## src/rtl/enrg_evt_merge_if.sv

```systemverilog
// Energy event merger bus: digitizer-buffer control/data on one side,
// the merged event-builder word stream on the other.
interface enrg_evt_merge_if;
  logic        Go;
  logic        BufRdy0;
  logic        BufRdy1;
  logic [11:0] DataIn0;
  logic [11:0] DataIn1;
  logic [7:0]  ErrBuf0;
  logic [7:0]  ErrBuf1;
  logic        Send0;
  logic        Send1;
  logic        SendErrBuf;
  logic [11:0] DOut;
  logic        DValid;
  logic        DLast;
  logic        Busy;

  modport master (
    input  Go, BufRdy0, BufRdy1, DataIn0, DataIn1, ErrBuf0, ErrBuf1,
    output Send0, Send1, SendErrBuf, DOut, DValid, DLast, Busy
  );

  modport slave (
    output Go, BufRdy0, BufRdy1, DataIn0, DataIn1, ErrBuf0, ErrBuf1,
    input  Send0, Send1, SendErrBuf, DOut, DValid, DLast, Busy
  );
endinterface

```

## src/rtl/enrg_evt_merge.sv

```systemverilog
// Merges one event from each energy-digitizer buffer into a single packet:
// header, board-0 count+data, board-1 count+data, trailer.
module enrg_evt_merge #(
  parameter int unsigned RD_LAT  = 2,    // must be >= 2
  parameter int unsigned GAP     = 2,    // must be >= 1
  parameter int unsigned TIMEOUT = 1023
) (
  input logic              Clock,
  input logic              Reset,
  enrg_evt_merge_if.master bus
);

  localparam int unsigned TW = (TIMEOUT > 1) ? $clog2(TIMEOUT + 1) : 1;
  localparam logic [TW-1:0] TMO_LAST = TW'(TIMEOUT - 1);
  localparam logic [7:0]    RD_LOAD  = 8'(RD_LAT - 1);
  localparam logic [7:0]    GAP_LOAD = 8'(GAP);

  typedef enum logic [12:0] {
    IDLE  = 13'b0_0000_0000_0001,
    ERRQ  = 13'b0_0000_0000_0010,
    HDR   = 13'b0_0000_0000_0100,
    WAIT0 = 13'b0_0000_0000_1000,
    CNT0  = 13'b0_0000_0001_0000,
    DAT0  = 13'b0_0000_0010_0000,
    GAP0  = 13'b0_0000_0100_0000,
    SEND1 = 13'b0_0000_1000_0000,
    WAIT1 = 13'b0_0001_0000_0000,
    CNT1  = 13'b0_0010_0000_0000,
    DAT1  = 13'b0_0100_0000_0000,
    TRL   = 13'b0_1000_0000_0000,
    TOUT  = 13'b1_0000_0000_0000
  } state_t;

  state_t        state_q, state_d;
  logic          pending_q, pending_d;
  logic [TW-1:0] tmo_q, tmo_d, tmo_cur;
  logic [7:0]    cnt_q, cnt_d;
  logic [7:0]    tot_q, tot_d;
  logic          fmt_q, fmt_d;
  logic          to_q, to_d;
  logic [8:0]    sum;
  logic          busy, go_acc;
  logic          send0, send1, send_err, dvalid, dlast;
  logic [11:0]   dout;
  logic          unused_err;

  assign busy       = pending_q || (state_q != IDLE);
  assign unused_err = ^{bus.ErrBuf0[7:2], bus.ErrBuf1[7:2]};

  always_comb begin
    state_d   = state_q;
    pending_d = pending_q;
    tmo_d     = tmo_q;
    cnt_d     = cnt_q;
    tot_d     = tot_q;
    fmt_d     = fmt_q;
    to_d      = to_q;
    send0     = 1'b0;
    send1     = 1'b0;
    send_err  = 1'b0;
    dout      = '0;
    dvalid    = 1'b0;
    dlast     = 1'b0;
    sum       = {1'b0, tot_q} + {1'b0, bus.DataIn1[7:0]};
    go_acc    = bus.Go && !busy;
    // A fresh Go is acted on in the same clock so the header lands two clocks later
    tmo_cur   = go_acc ? '0 : tmo_q;
    if (go_acc) begin
      pending_d = 1'b1;
      tmo_d     = '0;
    end
    case (state_q)
      IDLE: if (pending_q || go_acc) begin
        if (bus.BufRdy0 && bus.BufRdy1) begin
          state_d = ERRQ;
          to_d    = 1'b0;
          fmt_d   = 1'b0;
          tot_d   = '0;
        end else if (tmo_cur == TMO_LAST) begin
          state_d = TOUT;
          to_d    = 1'b1;
          fmt_d   = 1'b0;
          tot_d   = '0;
        end else begin
          tmo_d = tmo_cur + TW'(1);
        end
      end
      ERRQ: begin
        send_err = 1'b1;
        state_d  = HDR;
      end
      HDR: begin
        dout    = {4'hE, 2'b00, bus.ErrBuf0[1:0], bus.ErrBuf1[1:0], 2'b00};
        dvalid  = 1'b1;
        send0   = 1'b1;
        cnt_d   = RD_LOAD;
        state_d = WAIT0;
      end
      WAIT0: begin
        cnt_d   = cnt_q - 8'd1;
        if (cnt_q == 8'd1) state_d = CNT0;
      end
      CNT0: begin
        dout   = bus.DataIn0;
        dvalid = 1'b1;
        tot_d  = bus.DataIn0[7:0];
        if (bus.DataIn0[11:8] != 4'h0) fmt_d = 1'b1;
        if (bus.DataIn0[7:0] == 8'd0) begin
          cnt_d   = GAP_LOAD;
          state_d = GAP0;
        end else begin
          cnt_d   = bus.DataIn0[7:0];
          state_d = DAT0;
        end
      end
      DAT0: begin
        dout   = bus.DataIn0;
        dvalid = 1'b1;
        cnt_d  = cnt_q - 8'd1;
        if (cnt_q == 8'd1) begin
          cnt_d   = GAP_LOAD;
          state_d = GAP0;
        end
      end
      GAP0: begin
        cnt_d   = cnt_q - 8'd1;
        if (cnt_q == 8'd1) state_d = SEND1;
      end
      SEND1: begin
        send1   = 1'b1;
        cnt_d   = RD_LOAD;
        state_d = WAIT1;
      end
      WAIT1: begin
        cnt_d   = cnt_q - 8'd1;
        if (cnt_q == 8'd1) state_d = CNT1;
      end
      CNT1: begin
        dout   = bus.DataIn1;
        dvalid = 1'b1;
        tot_d  = sum[8] ? 8'hFF : sum[7:0];
        if (bus.DataIn1[11:8] != 4'h0) fmt_d = 1'b1;
        cnt_d  = bus.DataIn1[7:0];
        state_d = (bus.DataIn1[7:0] == 8'd0) ? TRL : DAT1;
      end
      DAT1: begin
        dout   = bus.DataIn1;
        dvalid = 1'b1;
        cnt_d  = cnt_q - 8'd1;
        if (cnt_q == 8'd1) state_d = TRL;
      end
      TRL: begin
        dout      = {1'b1, to_q, fmt_q, 1'b0, tot_q};
        dvalid    = 1'b1;
        dlast     = 1'b1;
        pending_d = 1'b0;
        state_d   = IDLE;
      end
      TOUT: begin
        dout    = 12'hE00;
        dvalid  = 1'b1;
        state_d = TRL;
      end
      default: state_d = IDLE;
    endcase
  end

  always_ff @(posedge Clock or posedge Reset) begin
    if (Reset) begin
      state_q   <= IDLE;
      pending_q <= 1'b0;
      tmo_q     <= '0;
      cnt_q     <= '0;
      tot_q     <= '0;
      fmt_q     <= 1'b0;
      to_q      <= 1'b0;
    end else begin
      state_q   <= state_d;
      pending_q <= pending_d;
      tmo_q     <= tmo_d;
      cnt_q     <= cnt_d;
      tot_q     <= tot_d;
      fmt_q     <= fmt_d;
      to_q      <= to_d;
    end
  end

  assign bus.Send0      = send0;
  assign bus.Send1      = send1;
  assign bus.SendErrBuf = send_err;
  assign bus.DOut       = dout;
  assign bus.DValid     = dvalid;
  assign bus.DLast      = dlast;
  assign bus.Busy       = busy;

endmodule
```

## src/flat_wrapper.sv

```systemverilog
// flat-port wrapper written by rule: the top's interface ports become plain ports
module enrg_evt_merge_flat 
#(
  parameter int unsigned RD_LAT  = 2,                   
  parameter int unsigned GAP     = 2,                   
  parameter int unsigned TIMEOUT = 1023
)
  (Clock, Reset, bus_Go, bus_BufRdy0, bus_BufRdy1, bus_DataIn0, bus_DataIn1, bus_ErrBuf0, bus_ErrBuf1, bus_Send0, bus_Send1, bus_SendErrBuf, bus_DOut, bus_DValid, bus_DLast, bus_Busy);
  enrg_evt_merge_if bus_i ();
  input logic Clock;
  input logic Reset;
  input wire logic [$bits(bus_i.Go)-1:0] bus_Go;
  input wire logic [$bits(bus_i.BufRdy0)-1:0] bus_BufRdy0;
  input wire logic [$bits(bus_i.BufRdy1)-1:0] bus_BufRdy1;
  input wire logic [$bits(bus_i.DataIn0)-1:0] bus_DataIn0;
  input wire logic [$bits(bus_i.DataIn1)-1:0] bus_DataIn1;
  input wire logic [$bits(bus_i.ErrBuf0)-1:0] bus_ErrBuf0;
  input wire logic [$bits(bus_i.ErrBuf1)-1:0] bus_ErrBuf1;
  output wire logic [$bits(bus_i.Send0)-1:0] bus_Send0;
  output wire logic [$bits(bus_i.Send1)-1:0] bus_Send1;
  output wire logic [$bits(bus_i.SendErrBuf)-1:0] bus_SendErrBuf;
  output wire logic [$bits(bus_i.DOut)-1:0] bus_DOut;
  output wire logic [$bits(bus_i.DValid)-1:0] bus_DValid;
  output wire logic [$bits(bus_i.DLast)-1:0] bus_DLast;
  output wire logic [$bits(bus_i.Busy)-1:0] bus_Busy;
  assign bus_i.Go = bus_Go;
  assign bus_i.BufRdy0 = bus_BufRdy0;
  assign bus_i.BufRdy1 = bus_BufRdy1;
  assign bus_i.DataIn0 = bus_DataIn0;
  assign bus_i.DataIn1 = bus_DataIn1;
  assign bus_i.ErrBuf0 = bus_ErrBuf0;
  assign bus_i.ErrBuf1 = bus_ErrBuf1;
  assign bus_Send0 = bus_i.Send0;
  assign bus_Send1 = bus_i.Send1;
  assign bus_SendErrBuf = bus_i.SendErrBuf;
  assign bus_DOut = bus_i.DOut;
  assign bus_DValid = bus_i.DValid;
  assign bus_DLast = bus_i.DLast;
  assign bus_Busy = bus_i.Busy;
  enrg_evt_merge #(.RD_LAT(RD_LAT), .GAP(GAP), .TIMEOUT(TIMEOUT)) u_core (.Clock(Clock), .Reset(Reset), .bus(bus_i));
endmodule
```

## config.mk

```make
export PLATFORM = asap7
export DESIGN_NAME = enrg_evt_merge_flat
export DESIGN_NICKNAME = d
export VERILOG_FILES = /design/src/rtl/enrg_evt_merge_if.sv /design/src/rtl/enrg_evt_merge.sv /design/src/flat_wrapper.sv
export SDC_FILE = /design/constraint.sdc
export NUM_CORES = 1
export LEC_CHECK = 0
export BUFFER_PORTS_ARGS = -buffer_cell BUFx2_ASAP7_75t_R
export CORE_MARGIN = 2
export CORE_UTILIZATION = 50
export CORNER = TC
export CTS_CLUSTER_DIAMETER = 30
export DETAILED_ROUTE_END_ITERATION = 8
export PLACE_DENSITY = 0.74
export RECOVER_POWER = 50
export SKIP_LAST_GASP = 1
export SLEW_MARGIN = 15
export SYNTH_ARGS = -nofsm -noshare
export SYNTH_HDL_FRONTEND = slang
export SYNTH_SLANG_ARGS = --single-unit
```

## constraint.sdc

```tcl
# times in ps, capacitances in fF
create_clock -name Clock -period 330 [get_ports Clock]
set_input_delay 66 -clock Clock [delete_from_list [all_inputs] [get_ports Clock]]
set_output_delay 66 -clock Clock [all_outputs]
set_load 5 [all_outputs]
```

==> impl_metrics.py, run 1 <==
metrics = {
    "cells_and_area": {
        "layoutNonFillerInstCount": 614,
        "finalNetCount": 592,
        "syn2layout_area_growth_pct": 44.1,
        "diodes": 0,
        "drive_gt1_share_pct": 53.3,
    },
    "hold_path": {
        "hold_path_class": "in -> reg",
        "worstHoldStart": "bus_DataIn0[4]",
        "min_to": "u_core.cnt_q[4]$_DFFE_PP0P_",
        "hold_depth": 2,
    },
    "power": {
        "p_switching_w": 0.000494,
        "p_seq_share_pct": 22.4,
        "design_power_total_w": 0.00127,
        "p_clk_share_pct": 6.1,
        "p_sw_share_pct": 38.8,
        "total_leakage_power_nw": 66.6,
        "internal_power_w": 0.000777,
        "p_comb_share_pct": 71.5,
        "power_density_nw_per_um2": 18500,
        "peakVddDrop_mv": 5.69,
    },
    "synthesis": {
        "synth_top_area_cell": "DFFASRHQNx1",
        "netlist-cell-type-count": 39,
        "async_reset_ff_share_pct": 100,
        "avgSynthCellArea_um2": 0.135,
        "yosys_register_bits": 42,
        "netlist_top_cells_count": "INVx1, DFFASRHQNx1, AO21x1, OA21x2, NAND2x1",
        "yosysWarnings": 1,
        "syn-cell-area_um2": 47.8,
        "synth.most_common_cell": "INVx1",
        "synth_top_area_share_pct": 33.3,
        "synth_top_flop_cell": "DFFASRHQNx1",
        "yosysSeqAreaShare_pct": 33.3,
        "ys_top_cells_by_area": "DFFASRHQNx1, AO21x1, OA21x2",
        "synth_cells": 354,
    },
    "detailed_routing": {
        "via_per_inst": 7.03,
        "dr.max_layer_used": "M5",
        "ant_nets": 0,
        "wl_mm": 1.30,
        "drc": 0,
        "wl_m3_um": 666,
        "drt_iter0_markers": 104,
        "wl_m2_um": 453,
        "wl_per_cell_um": 2.11,
        "wl_m4_um": 146,
        "vias": 4317,
        "first_pass_iters": 4,
    },
    "cts": {
        "htree_num_levels": 2,
        "cts_tree": "done",
        "ctsHoldBuffers": 0,
        "clockBufferDepth": 2,
        "clkTransAtPathRegs_ps": 43,
        "cts_root_buffer": "BUFx2",
        "cts_buffers": 5,
        "clk-insertion-delay-late_ps": 58,
        "clock-sinks": 42,
    },
    "sta": {
        "hold_viol": 0,
        "drv_slew": 0,
        "skew_ps": 7.34,
        "finalCritPeriodShare_pct": 124,
        "relSlewSlack_pct": 36.6,
        "fmax_ghz": 2.45,
        "finalSetupViolations": 45,
        "fin_ws_ps": -78.2,
        "worst_slew_pin_slew_ps": 203,
        "rsz0062_at_grt": "yes",
        "period_needed_ps": 408,
    },
    "worst_setup_path": {
        "r2r_end": "u_core.tot_q[1]$_DFFE_PP0P_",
        "crit_start": "u_core.state_q[5]$_DFFE_PP0P_",
        "worst-path-max-fanout": 7,
        "cp-end-kind": "output port",
        "cp.required_ps": 264,
        "arrival_ps": 342,
        "worstSetupPathType": "reg -> out",
        "r2r_cells": 12,
        "reg2reg_from": "u_core.tot_q[0]$_DFFE_PP0P_",
        "startpoint_type": "flop",
        "r2r_slack_ps": -30,
    },
    "die": {
        "dieArea_um2": 190,
        "die_h_um": 13.8,
        "start_util_pct": 52.0,
        "core_um2": 91.9,
        "std_cell_rows": 35,
        "ios": 63,
        "fp.dieW_um": 13.8,
    },
    "place": {
        "port-buffer-count": 50,
        "placedCellCount": 577,
        "dp_hpwl_um": 963,
        "place_congestion": 0.559,
    },
    "grt": {
        "grtUsageTotal_pct": 7.89,
        "grt_max_degree": 43,
        "grt_pass1_vias": 3986,
        "grt_pass1_wl_mm": 1.99,
        "grt_overflow": 0,
    },
    "run": {
        "cap_violations": 0,
    },
    "status": {
        "violations": "negative setup slack",
        "status": "finished with violations",
    },
}
## flip-flops by register name, indices dropped and copies added, names as in the netlist
signal,flops
u_core.state_q,13
u_core.tmo_q,10
u_core.cnt_q,8
u_core.tot_q,8
u_core.fmt_q,1
u_core.pending_q,1
u_core.to_q,1
## cell families (layout without fill, tap and decap cells)
| family | count (synthesis) | in the layout | share of synthesized area, % |
|---|---|---|---|
| AOI/OAI and AO/OA | 96 | 96 | 23.4 |
| xor gates and xnor gates | 18 | 18 | 6.11 |
| adders and majority gates | 7 | 7 | 2.38 |
| buffers and inverters | 63 | 212 | 7.33 |
| DFF | 42 | 42 | 33.3 |
| other | 1 | 42 | 0.0916 |
| and+or+nand+nor | 127 | 127 | 27.3 |
## how the worst max path moves through the flow
stage | to | slack (ps) | cells after the start
2_1_floorplan | u_core.cnt_q[7]$_DFFE_PP0P_ | -48 | 9
3_3_place_gp | u_core.tot_q[5]$_DFFE_PP0P_ | -40 | 12
3_5_place_dp | u_core.tot_q[5]$_DFFE_PP0P_ | -45 | 12
4_1_cts | bus_DOut[11] | -75 | 7
5_1_grt | bus_DOut[11] | -88 | 7
6_report | bus_DOut[11] | -78 | 7
## worst max-delay path, cell delays in order (launching register included)
cell and delay (ps):
DFFASRHQNx1 69, AND4x2 46, AND4x2 43, AND5x2 38, BUFx6f 22, OR2x2 20, AO221x2 23, BUFx6f 20
## placed cells by master, fill, tap and decap left out, types with 3 or more instances in the layout
| cell type | n |
|---|---|
| OR3x2 | 4 |
| XOR2x2 | 6 |
| MAJx2 | 4 |
| AO222x2 | 11 |
| BUFx2 | 39 |
| NAND2x1 | 11 |
| OA21x2 | 24 |
| XNOR2x2 | 10 |
| AND2x2 | 13 |
| AND4x1 | 11 |
| AO221x1 | 4 |
| OR3x1 | 12 |
| OAI21x1 | 7 |
| BUFx6f | 38 |
| AO21x2 | 6 |
| AO21x1 | 23 |
| OR5x1 | 4 |
| BUFx4f | 3 |
| NOR2x2 | 3 |
| BUFx3 | 82 |
| AND3x1 | 10 |
| NOR2x1 | 7 |
| TIEHIx1 | 42 |
| AOI21x1 | 5 |
| AO22x1 | 3 |
| FAx1 | 3 |
| AND5x1 | 3 |
| OR4x1 | 10 |
| AND5x2 | 10 |
| AO32x1 | 3 |
| DFFASRHQNx1 | 42 |
| OR2x2 | 10 |
| NAND2x2 | 10 |
| INVx1 | 46 |
## power by group through the flow
stage               sequential [W]  combinational, W  clock [W]
floorplan                 0.000309          0.000548          0
global placement          0.000288          0.000721          0
detailed placement        0.000289          0.000731          0
CTS                       0.000284          0.000811  0.0000784
global route              0.000288          0.000940  0.0000829
finish                    0.000284          0.000909  0.0000778
## what timing repair did
action	in CTS	in global routing
setup endpoints to repair	38	52
pin swaps	38	24
setup buffers	17	12
resized for setup	72	28
cloned	1	0
## area by class of cell
class                      count  area, µm²
tie                           42       1.84
fill                         445       23.0
clock buffer                   6      0.539
timing repair buffer         158       15.8
clock inverter                 1     0.0729
multi-input combinational    248       30.5
sequential                    42       15.9
inverter                      47       2.07
tap                           70       2.04
## metrics by stage
stage / worst slack [ps] / cell area [µm²] / hold slack (ps) / TNS [ps] / util, %
2_1_floorplan: -48.1 / 50.5 / 68.5 / -789 / -
3_3_place_gp: -40.3 / 61.6 / 71.0 / -595 / 67.1
3_5_place_dp: -44.9 / 61.6 / 71.5 / -603 / 67.1
4_1_cts: -75.2 / 66.2 / 31.3 / -1463 / 72.1
5_1_grt: -87.7 / 68.8 / 32.2 / -2000 / 74.9
6_report: -78.2 / 68.8 / 33.6 / -1660 / 74.9
## per-layer routing
layer,track usage [%],vias up
M6,0,0
M2,17.2,2382
M5,1.72,0
M4,2.19,34
M7,0,-
M3,16.9,284
M1,-,1617
Power figures use the tool's default switching activity.
==> run 2: changes to the inputs <==
--- a/config.mk
+++ b/config.mk
@@ -5,13 +5,13 @@
 export SDC_FILE = /design/constraint.sdc
 export NUM_CORES = 1
 export LEC_CHECK = 0
-export BUFFER_PORTS_ARGS = -buffer_cell BUFx2_ASAP7_75t_R
 export CORE_MARGIN = 2
 export CORE_UTILIZATION = 50
 export CORNER = TC
 export CTS_CLUSTER_DIAMETER = 30
 export DETAILED_ROUTE_END_ITERATION = 8
-export PLACE_DENSITY = 0.74
+export DONT_BUFFER_PORTS = 1
+export PLACE_DENSITY = 0.68
 export RECOVER_POWER = 50
 export SKIP_LAST_GASP = 1
 export SLEW_MARGIN = 15
==> impl_metrics.py, run 2 (same netlist as run 1, synthesis figures left out) <==
metrics = {
    "sta": {
        "fmax_ghz": 2.58,
        "relSlewSlack_pct": 37.8,
        "fin_ws_ps": -57.9,
        "worst_slew_pin_slew_ps": 199,
        "hold_viol": 0,
        "finalCritPeriodShare_pct": 118,
        "period_needed_ps": 388,
        "rsz0062_at_grt": "yes",
        "drv_slew": 0,
        "skew_ps": 6.56,
        "finalSetupViolations": 54,
    },
    "power": {
        "total_leakage_power_nw": 58.2,
        "peakVddDrop_mv": 5.36,
        "power_density_nw_per_um2": 18900,
    },
    "cells_and_area": {
        "largest_register": "u_core.state_q",
        "diodes": 0,
        "layout_commonest_cell": "BUFx3",
        "largest_registers": "u_core.state_q (13), u_core.tmo_q (10)",
        "fin_util_pct": 68.6,
        "most-common-layout-cells": "BUFx3, INVx1, DFFASRHQNx1, TIEHIx1, OA21x2",
        "largest_reg_flops": 13,
        "finish.instance_area_um2": 63.0,
        "seq_area_um2": 15.9,
        "drive_gt1_share_pct": 47.9,
        "finalNetCount": 544,
        "n_fill_cell": 480,
        "syn2layout_area_growth_pct": 31.9,
        "multi_input_area_um2": 29.8,
    },
    "worst_setup_path": {
        "cp_cell_sequence": "AND4x2 > AND4x2 > AND5x2 > BUFx4f > AO222x2 > AO21x2",
        "reg2reg_from": "u_core.state_q[9]$_DFFE_PP0P_",
        "cp.required_ps": 264,
        "worstSetupPathType": "reg -> out",
        "crit_start": "u_core.state_q[7]$_DFFE_PP0P_",
        "worst-path-max-fanout": 6,
        "cp-end-kind": "output port",
        "endpoint": "bus_DOut[5]",
        "startpoint_type": "flop",
        "arrival_ps": 322,
        "r2r_slack_ps": -38,
        "r2r_end": "u_core.tmo_q[7]$_DFF_PP0_",
        "r2r_cells": 9,
        "max_stage_delay_ps": 68,
        "crit_slowest_cell": "DFFASRHQNx1",
        "cpMostUsedCell": "AND4x2",
    },
    "cts": {
        "clockBufferDepth": 2,
        "clkTransAtPathRegs_ps": 45,
        "clk-insertion-delay-late_ps": 58,
        "cts_root_buffer": "BUFx2",
        "cts_buffers": 5,
        "clock-sinks": 42,
        "cts_tree": "done",
        "ctsHoldBuffers": 0,
        "htree_num_levels": 2,
    },
    "die": {
        "core_um2": 91.9,
        "dieArea_um2": 190,
        "fp.dieW_um": 13.8,
        "std_cell_rows": 35,
        "start_util_pct": 52.0,
        "die_h_um": 13.8,
        "ios": 63,
    },
    "detailed_routing": {
        "vias": 4189,
        "drc": 0,
        "wl_mm": 1.29,
        "wl_m3_um": 624,
        "wl_per_cell_um": 2.27,
        "wl_m2_um": 429,
        "ant_nets": 0,
        "via_per_inst": 7.39,
        "wl_m4_um": 186,
        "drt_iter0_markers": 125,
        "first_pass_iters": 4,
    },
    "hold_path": {
        "hold_path_class": "in -> reg",
    },
    "grt": {
        "grt_overflow": 0,
        "grt_pass1_vias": 3788,
        "grt_pass1_wl_mm": 1.97,
        "grt_max_degree": 43,
        "grtUsageTotal_pct": 7.90,
    },
    "run": {
        "cap_violations": 0,
    },
    "place": {
        "place_congestion": 0.586,
        "dp_hpwl_um": 923,
        "placed_cell_area_um2": 57.8,
        "port-buffer-count": 0,
    },
    "status": {
        "violations": "negative setup slack",
        "status": "finished with violations",
    },
}
==> run 2: cell count changes in the layout (fill, tap and decap cells not counted), sizes merged <==
cell,before,now
AND5,13,14
BUF,164,114
INV,48,50
==> run 2: how the worst min path moves through the flow <==
stage | start | end | slack [ps] | depth (start not counted)
2_1_floorplan | u_core.fmt_q$_DFFE_PP0P_ | u_core.fmt_q$_DFFE_PP0P_ | 69 | 2
3_3_place_gp | u_core.to_q$_DFFE_PP0P_ | u_core.to_q$_DFFE_PP0P_ | 71 | 2
3_5_place_dp | u_core.to_q$_DFFE_PP0P_ | u_core.to_q$_DFFE_PP0P_ | 71 | 2
4_1_cts | bus_DataIn0[4] | u_core.cnt_q[4]$_DFFE_PP0P_ | 10 | 1
5_1_grt | bus_DataIn0[4] | u_core.cnt_q[4]$_DFFE_PP0P_ | 5 | 1
6_report | bus_DataIn0[4] | u_core.cnt_q[4]$_DFFE_PP0P_ | 11 | 1
==> run 2: layout make-up <==
cell class                 count  share of cell area, %
timing repair buffer         109                   16.9
multi-input combinational    249                   47.3
inverter                      47                   3.31
clock buffer                   5                  0.579
clock inverter                 3                  0.394
sequential                    42                   25.3
tie                           42                   2.92
tap                           70                   3.24
==> run 2: through the flow <==
step / setup TNS, ps / setup slack, ps / total power (W) / hold slack (ps) / instances
2_1_floorplan: -789 / -48.1 / 0.000857 / 68.5 / 395
3_3_place_gp: -331 / -22.8 / 0.000993 / 70.8 / 526
3_5_place_dp: -355 / -26.4 / 0.00100 / 71.3 / 526
4_1_cts: -1411 / -56.6 / 0.00114 / 9.57 / 558
5_1_grt: -1999 / -66.4 / 0.00123 / 5.50 / 567
6_report: -1590 / -57.9 / 0.00119 / 10.6 / 567
==> run 2: critical path, delay by kind of cell, from the launching register on <==
kind	cells	cell delay (ps)
simple gates	3	119
buf+inv	1	25
flops	1	68
compound gates	2	50
==> run 2: power by group <==
group / leakage (nW) / internal, W / switching [W]
Clock: 0.622 / 0.0000198 / 0.0000558
Combinational: 50.4 / 0.000468 / 0.000357
Sequential: 7.16 / 0.000231 / 0.0000570
Total: 58.2 / 0.000718 / 0.000470
==> run 2: layer usage <==
layer	global-route usage (%)	vias up	part of all wire (%)
M6	0	2	0
M3	16.0	327	48
M4	3.05	42	14
M2	17.2	2289	33
M5	2.16	2	3.6
M1	-	1527	-
M7	0	-	0
==> run 2: what timing repair did <==
item	in CTS	in global routing
gates resized for setup	25	16
endpoints found under the setup margin	40	53
pin swaps	29	15
cloned	4	0
setup buffers	20	10
==> run 3: changes to the inputs <==
==> constraint.sdc (replaced) <==
# times in ps, capacitances in fF
create_clock -name Clock -period 330 [get_ports Clock]
set_input_delay 66 -clock Clock [delete_from_list [all_inputs] [get_ports Clock]]
set_output_delay 66 -clock Clock [all_outputs]
set_load 10 [all_outputs]
==> impl_metrics.py, run 3 (same netlist as run 1, synthesis figures left out) <==
metrics = {
    "cts": {
        "clockBufferDepth": 2,
        "cts_root_buffer": "BUFx2",
        "ctsHoldBuffers": 0,
        "htree_num_levels": 2,
        "cts_buffers": 5,
        "clk-insertion-delay-late_ps": 55,
        "clkTransAtPathRegs_ps": 37,
        "cts_tree": "done",
        "clock-sinks": 42,
    },
    "power": {
        "design_power_total_w": 0.00119,
        "peakVddDrop_mv": 5.55,
        "total_leakage_power_nw": 56.5,
        "power_density_nw_per_um2": 19100,
    },
    "sta": {
        "finalSetupViolations": 55,
        "skew_ps": 6.02,
        "rsz0062_at_grt": "yes",
        "relSlewSlack_pct": 46.1,
        "hold_ws_ps": 14.6,
        "fmax_ghz": 2.54,
        "finalCritPeriodShare_pct": 119,
        "drv_slew": 0,
        "worst_slew_pin_slew_ps": 173,
        "hold_viol": 0,
        "fin_ws_ps": -63.7,
        "period_needed_ps": 394,
    },
    "detailed_routing": {
        "wl_per_cell_um": 2.19,
        "via_per_inst": 7.21,
        "ant_nets": 0,
        "wl_mm": 1.22,
        "first_pass_iters": 4,
        "vias": 4010,
        "drt_iter0_markers": 140,
        "drc": 0,
    },
    "cells_and_area": {
        "seq_area_um2": 15.9,
        "syn2layout_area_growth_pct": 30.4,
        "diodes": 0,
        "largest_registers": "u_core.state_q (13), u_core.tmo_q (10)",
        "most-common-layout-cells": "BUFx3, INVx1, DFFASRHQNx1, TIEHIx1, OA21x2",
        "n_fill_cell": 487,
        "finalNetCount": 535,
        "fin_util_pct": 67.8,
        "multi_input_area_um2": 29.7,
        "layout_commonest_cell": "BUFx3",
        "largest_register": "u_core.state_q",
        "largest_reg_flops": 13,
        "drive_gt1_share_pct": 46.1,
    },
    "place": {
        "port-buffer-count": 0,
        "place_congestion": 0.565,
        "dp_hpwl_um": 923,
    },
    "die": {
        "fp.dieW_um": 13.8,
        "core_um2": 91.9,
        "std_cell_rows": 35,
        "dieArea_um2": 190,
        "die_h_um": 13.8,
        "start_util_pct": 52.0,
        "ios": 63,
    },
    "worst_setup_path": {
        "worstSetupPathType": "reg -> out",
        "cp-end-kind": "output port",
        "arrival_ps": 328,
        "startpoint_type": "flop",
        "worst-path-max-fanout": 7,
        "cp.required_ps": 264,
    },
    "grt": {
        "grtUsageTotal_pct": 7.67,
        "grt_pass1_vias": 3646,
        "grt_max_degree": 19,
        "grt_pass1_wl_mm": 1.90,
        "grt_overflow": 0,
    },
    "status": {
        "violations": "negative setup slack",
        "status": "finished with violations",
    },
    "run": {
        "cap_violations": 0,
    },
    "hold_path": {
        "hold_path_class": "in -> reg",
    },
}
==> run 3: area by class of cell <==
class / count / share of cell area [%]
Tie cell: 42 / 2.95
Tap cell: 70 / 3.28
Sequential cell: 42 / 25.6
Timing Repair Buffer: 101 / 16.3
Multi-Input combinational cell: 248 / 47.7
Clock buffer: 6 / 0.866
Inverter: 47 / 3.32
==> run 3: final timing paths <==
kind | startpoint | end | slack, ps | depth (start not counted)
worst min-delay path | bus_DataIn0[5] | u_core.cnt_q[5]$_DFFE_PP0P_ | 15 | 1
max in group asynchronous | Reset | u_core.tmo_q[8]$_DFF_PP0_ | 196 | 2
worst max register to register | u_core.state_q[12]$_DFFE_PP0P_ | u_core.cnt_q[0]$_DFFE_PP0P_ | -57 | 11
min in group asynchronous | Reset | u_core.tot_q[5]$_DFFE_PP0P_ | 25 | 1
worst max-delay path | u_core.state_q[1]$_DFFE_PP0P_ | bus_DOut[11] | -64 | 6
worst min register to register | u_core.fmt_q$_DFFE_PP0P_ | u_core.fmt_q$_DFFE_PP0P_ | 71 | 2
==> run 3: where the power goes <==
part | leakage, nW | switching [W] | internal (W)
registers | 7.16 | 0.0000556 | 0.000231
logic | 48.7 | 0.000364 | 0.000465
clock network | 0.580 | 0.0000462 | 0.0000257
total | 56.5 | 0.000465 | 0.000722
==> run 3: stage by stage <==
step,instances,setup TNS [ps],area (µm²),worst slack [ps]
CTS,549,-1610,61.2,-65.9
detailed placement,527,-375,58.0,-24.8
global route,556,-2724,62.3,-76.3
finish,556,-2243,62.3,-63.7
floorplan,395,-1082,50.6,-62.3
global placement,527,-372,58.0,-24.1
==> run 3: layer usage <==
metal	wire, µm	global-route usage (%)	vias up
M7	0	0	-
M6	0	0	0
M5	38	2.27	0
M3	566	14.7	292
M1	-	-	1502
M2	439	17.7	2183
M4	173	2.83	33
==> run 3: critical path, stage by stage (launching register included) <==
cell and delay [ps]:
DFFASRHQNx1 75, AND2x2 33, AND4x2 40, BUFx3 23
OA21x2 27, BUFx6f 22, AO221x2 51
==> run 3: repair_timing <==
item,4_1_cts,5_1_grt
setup endpoints to repair,45,55
gates cloned,3,0
setup buffers,13,8
gates resized for setup,28,7
pin swaps,33,23
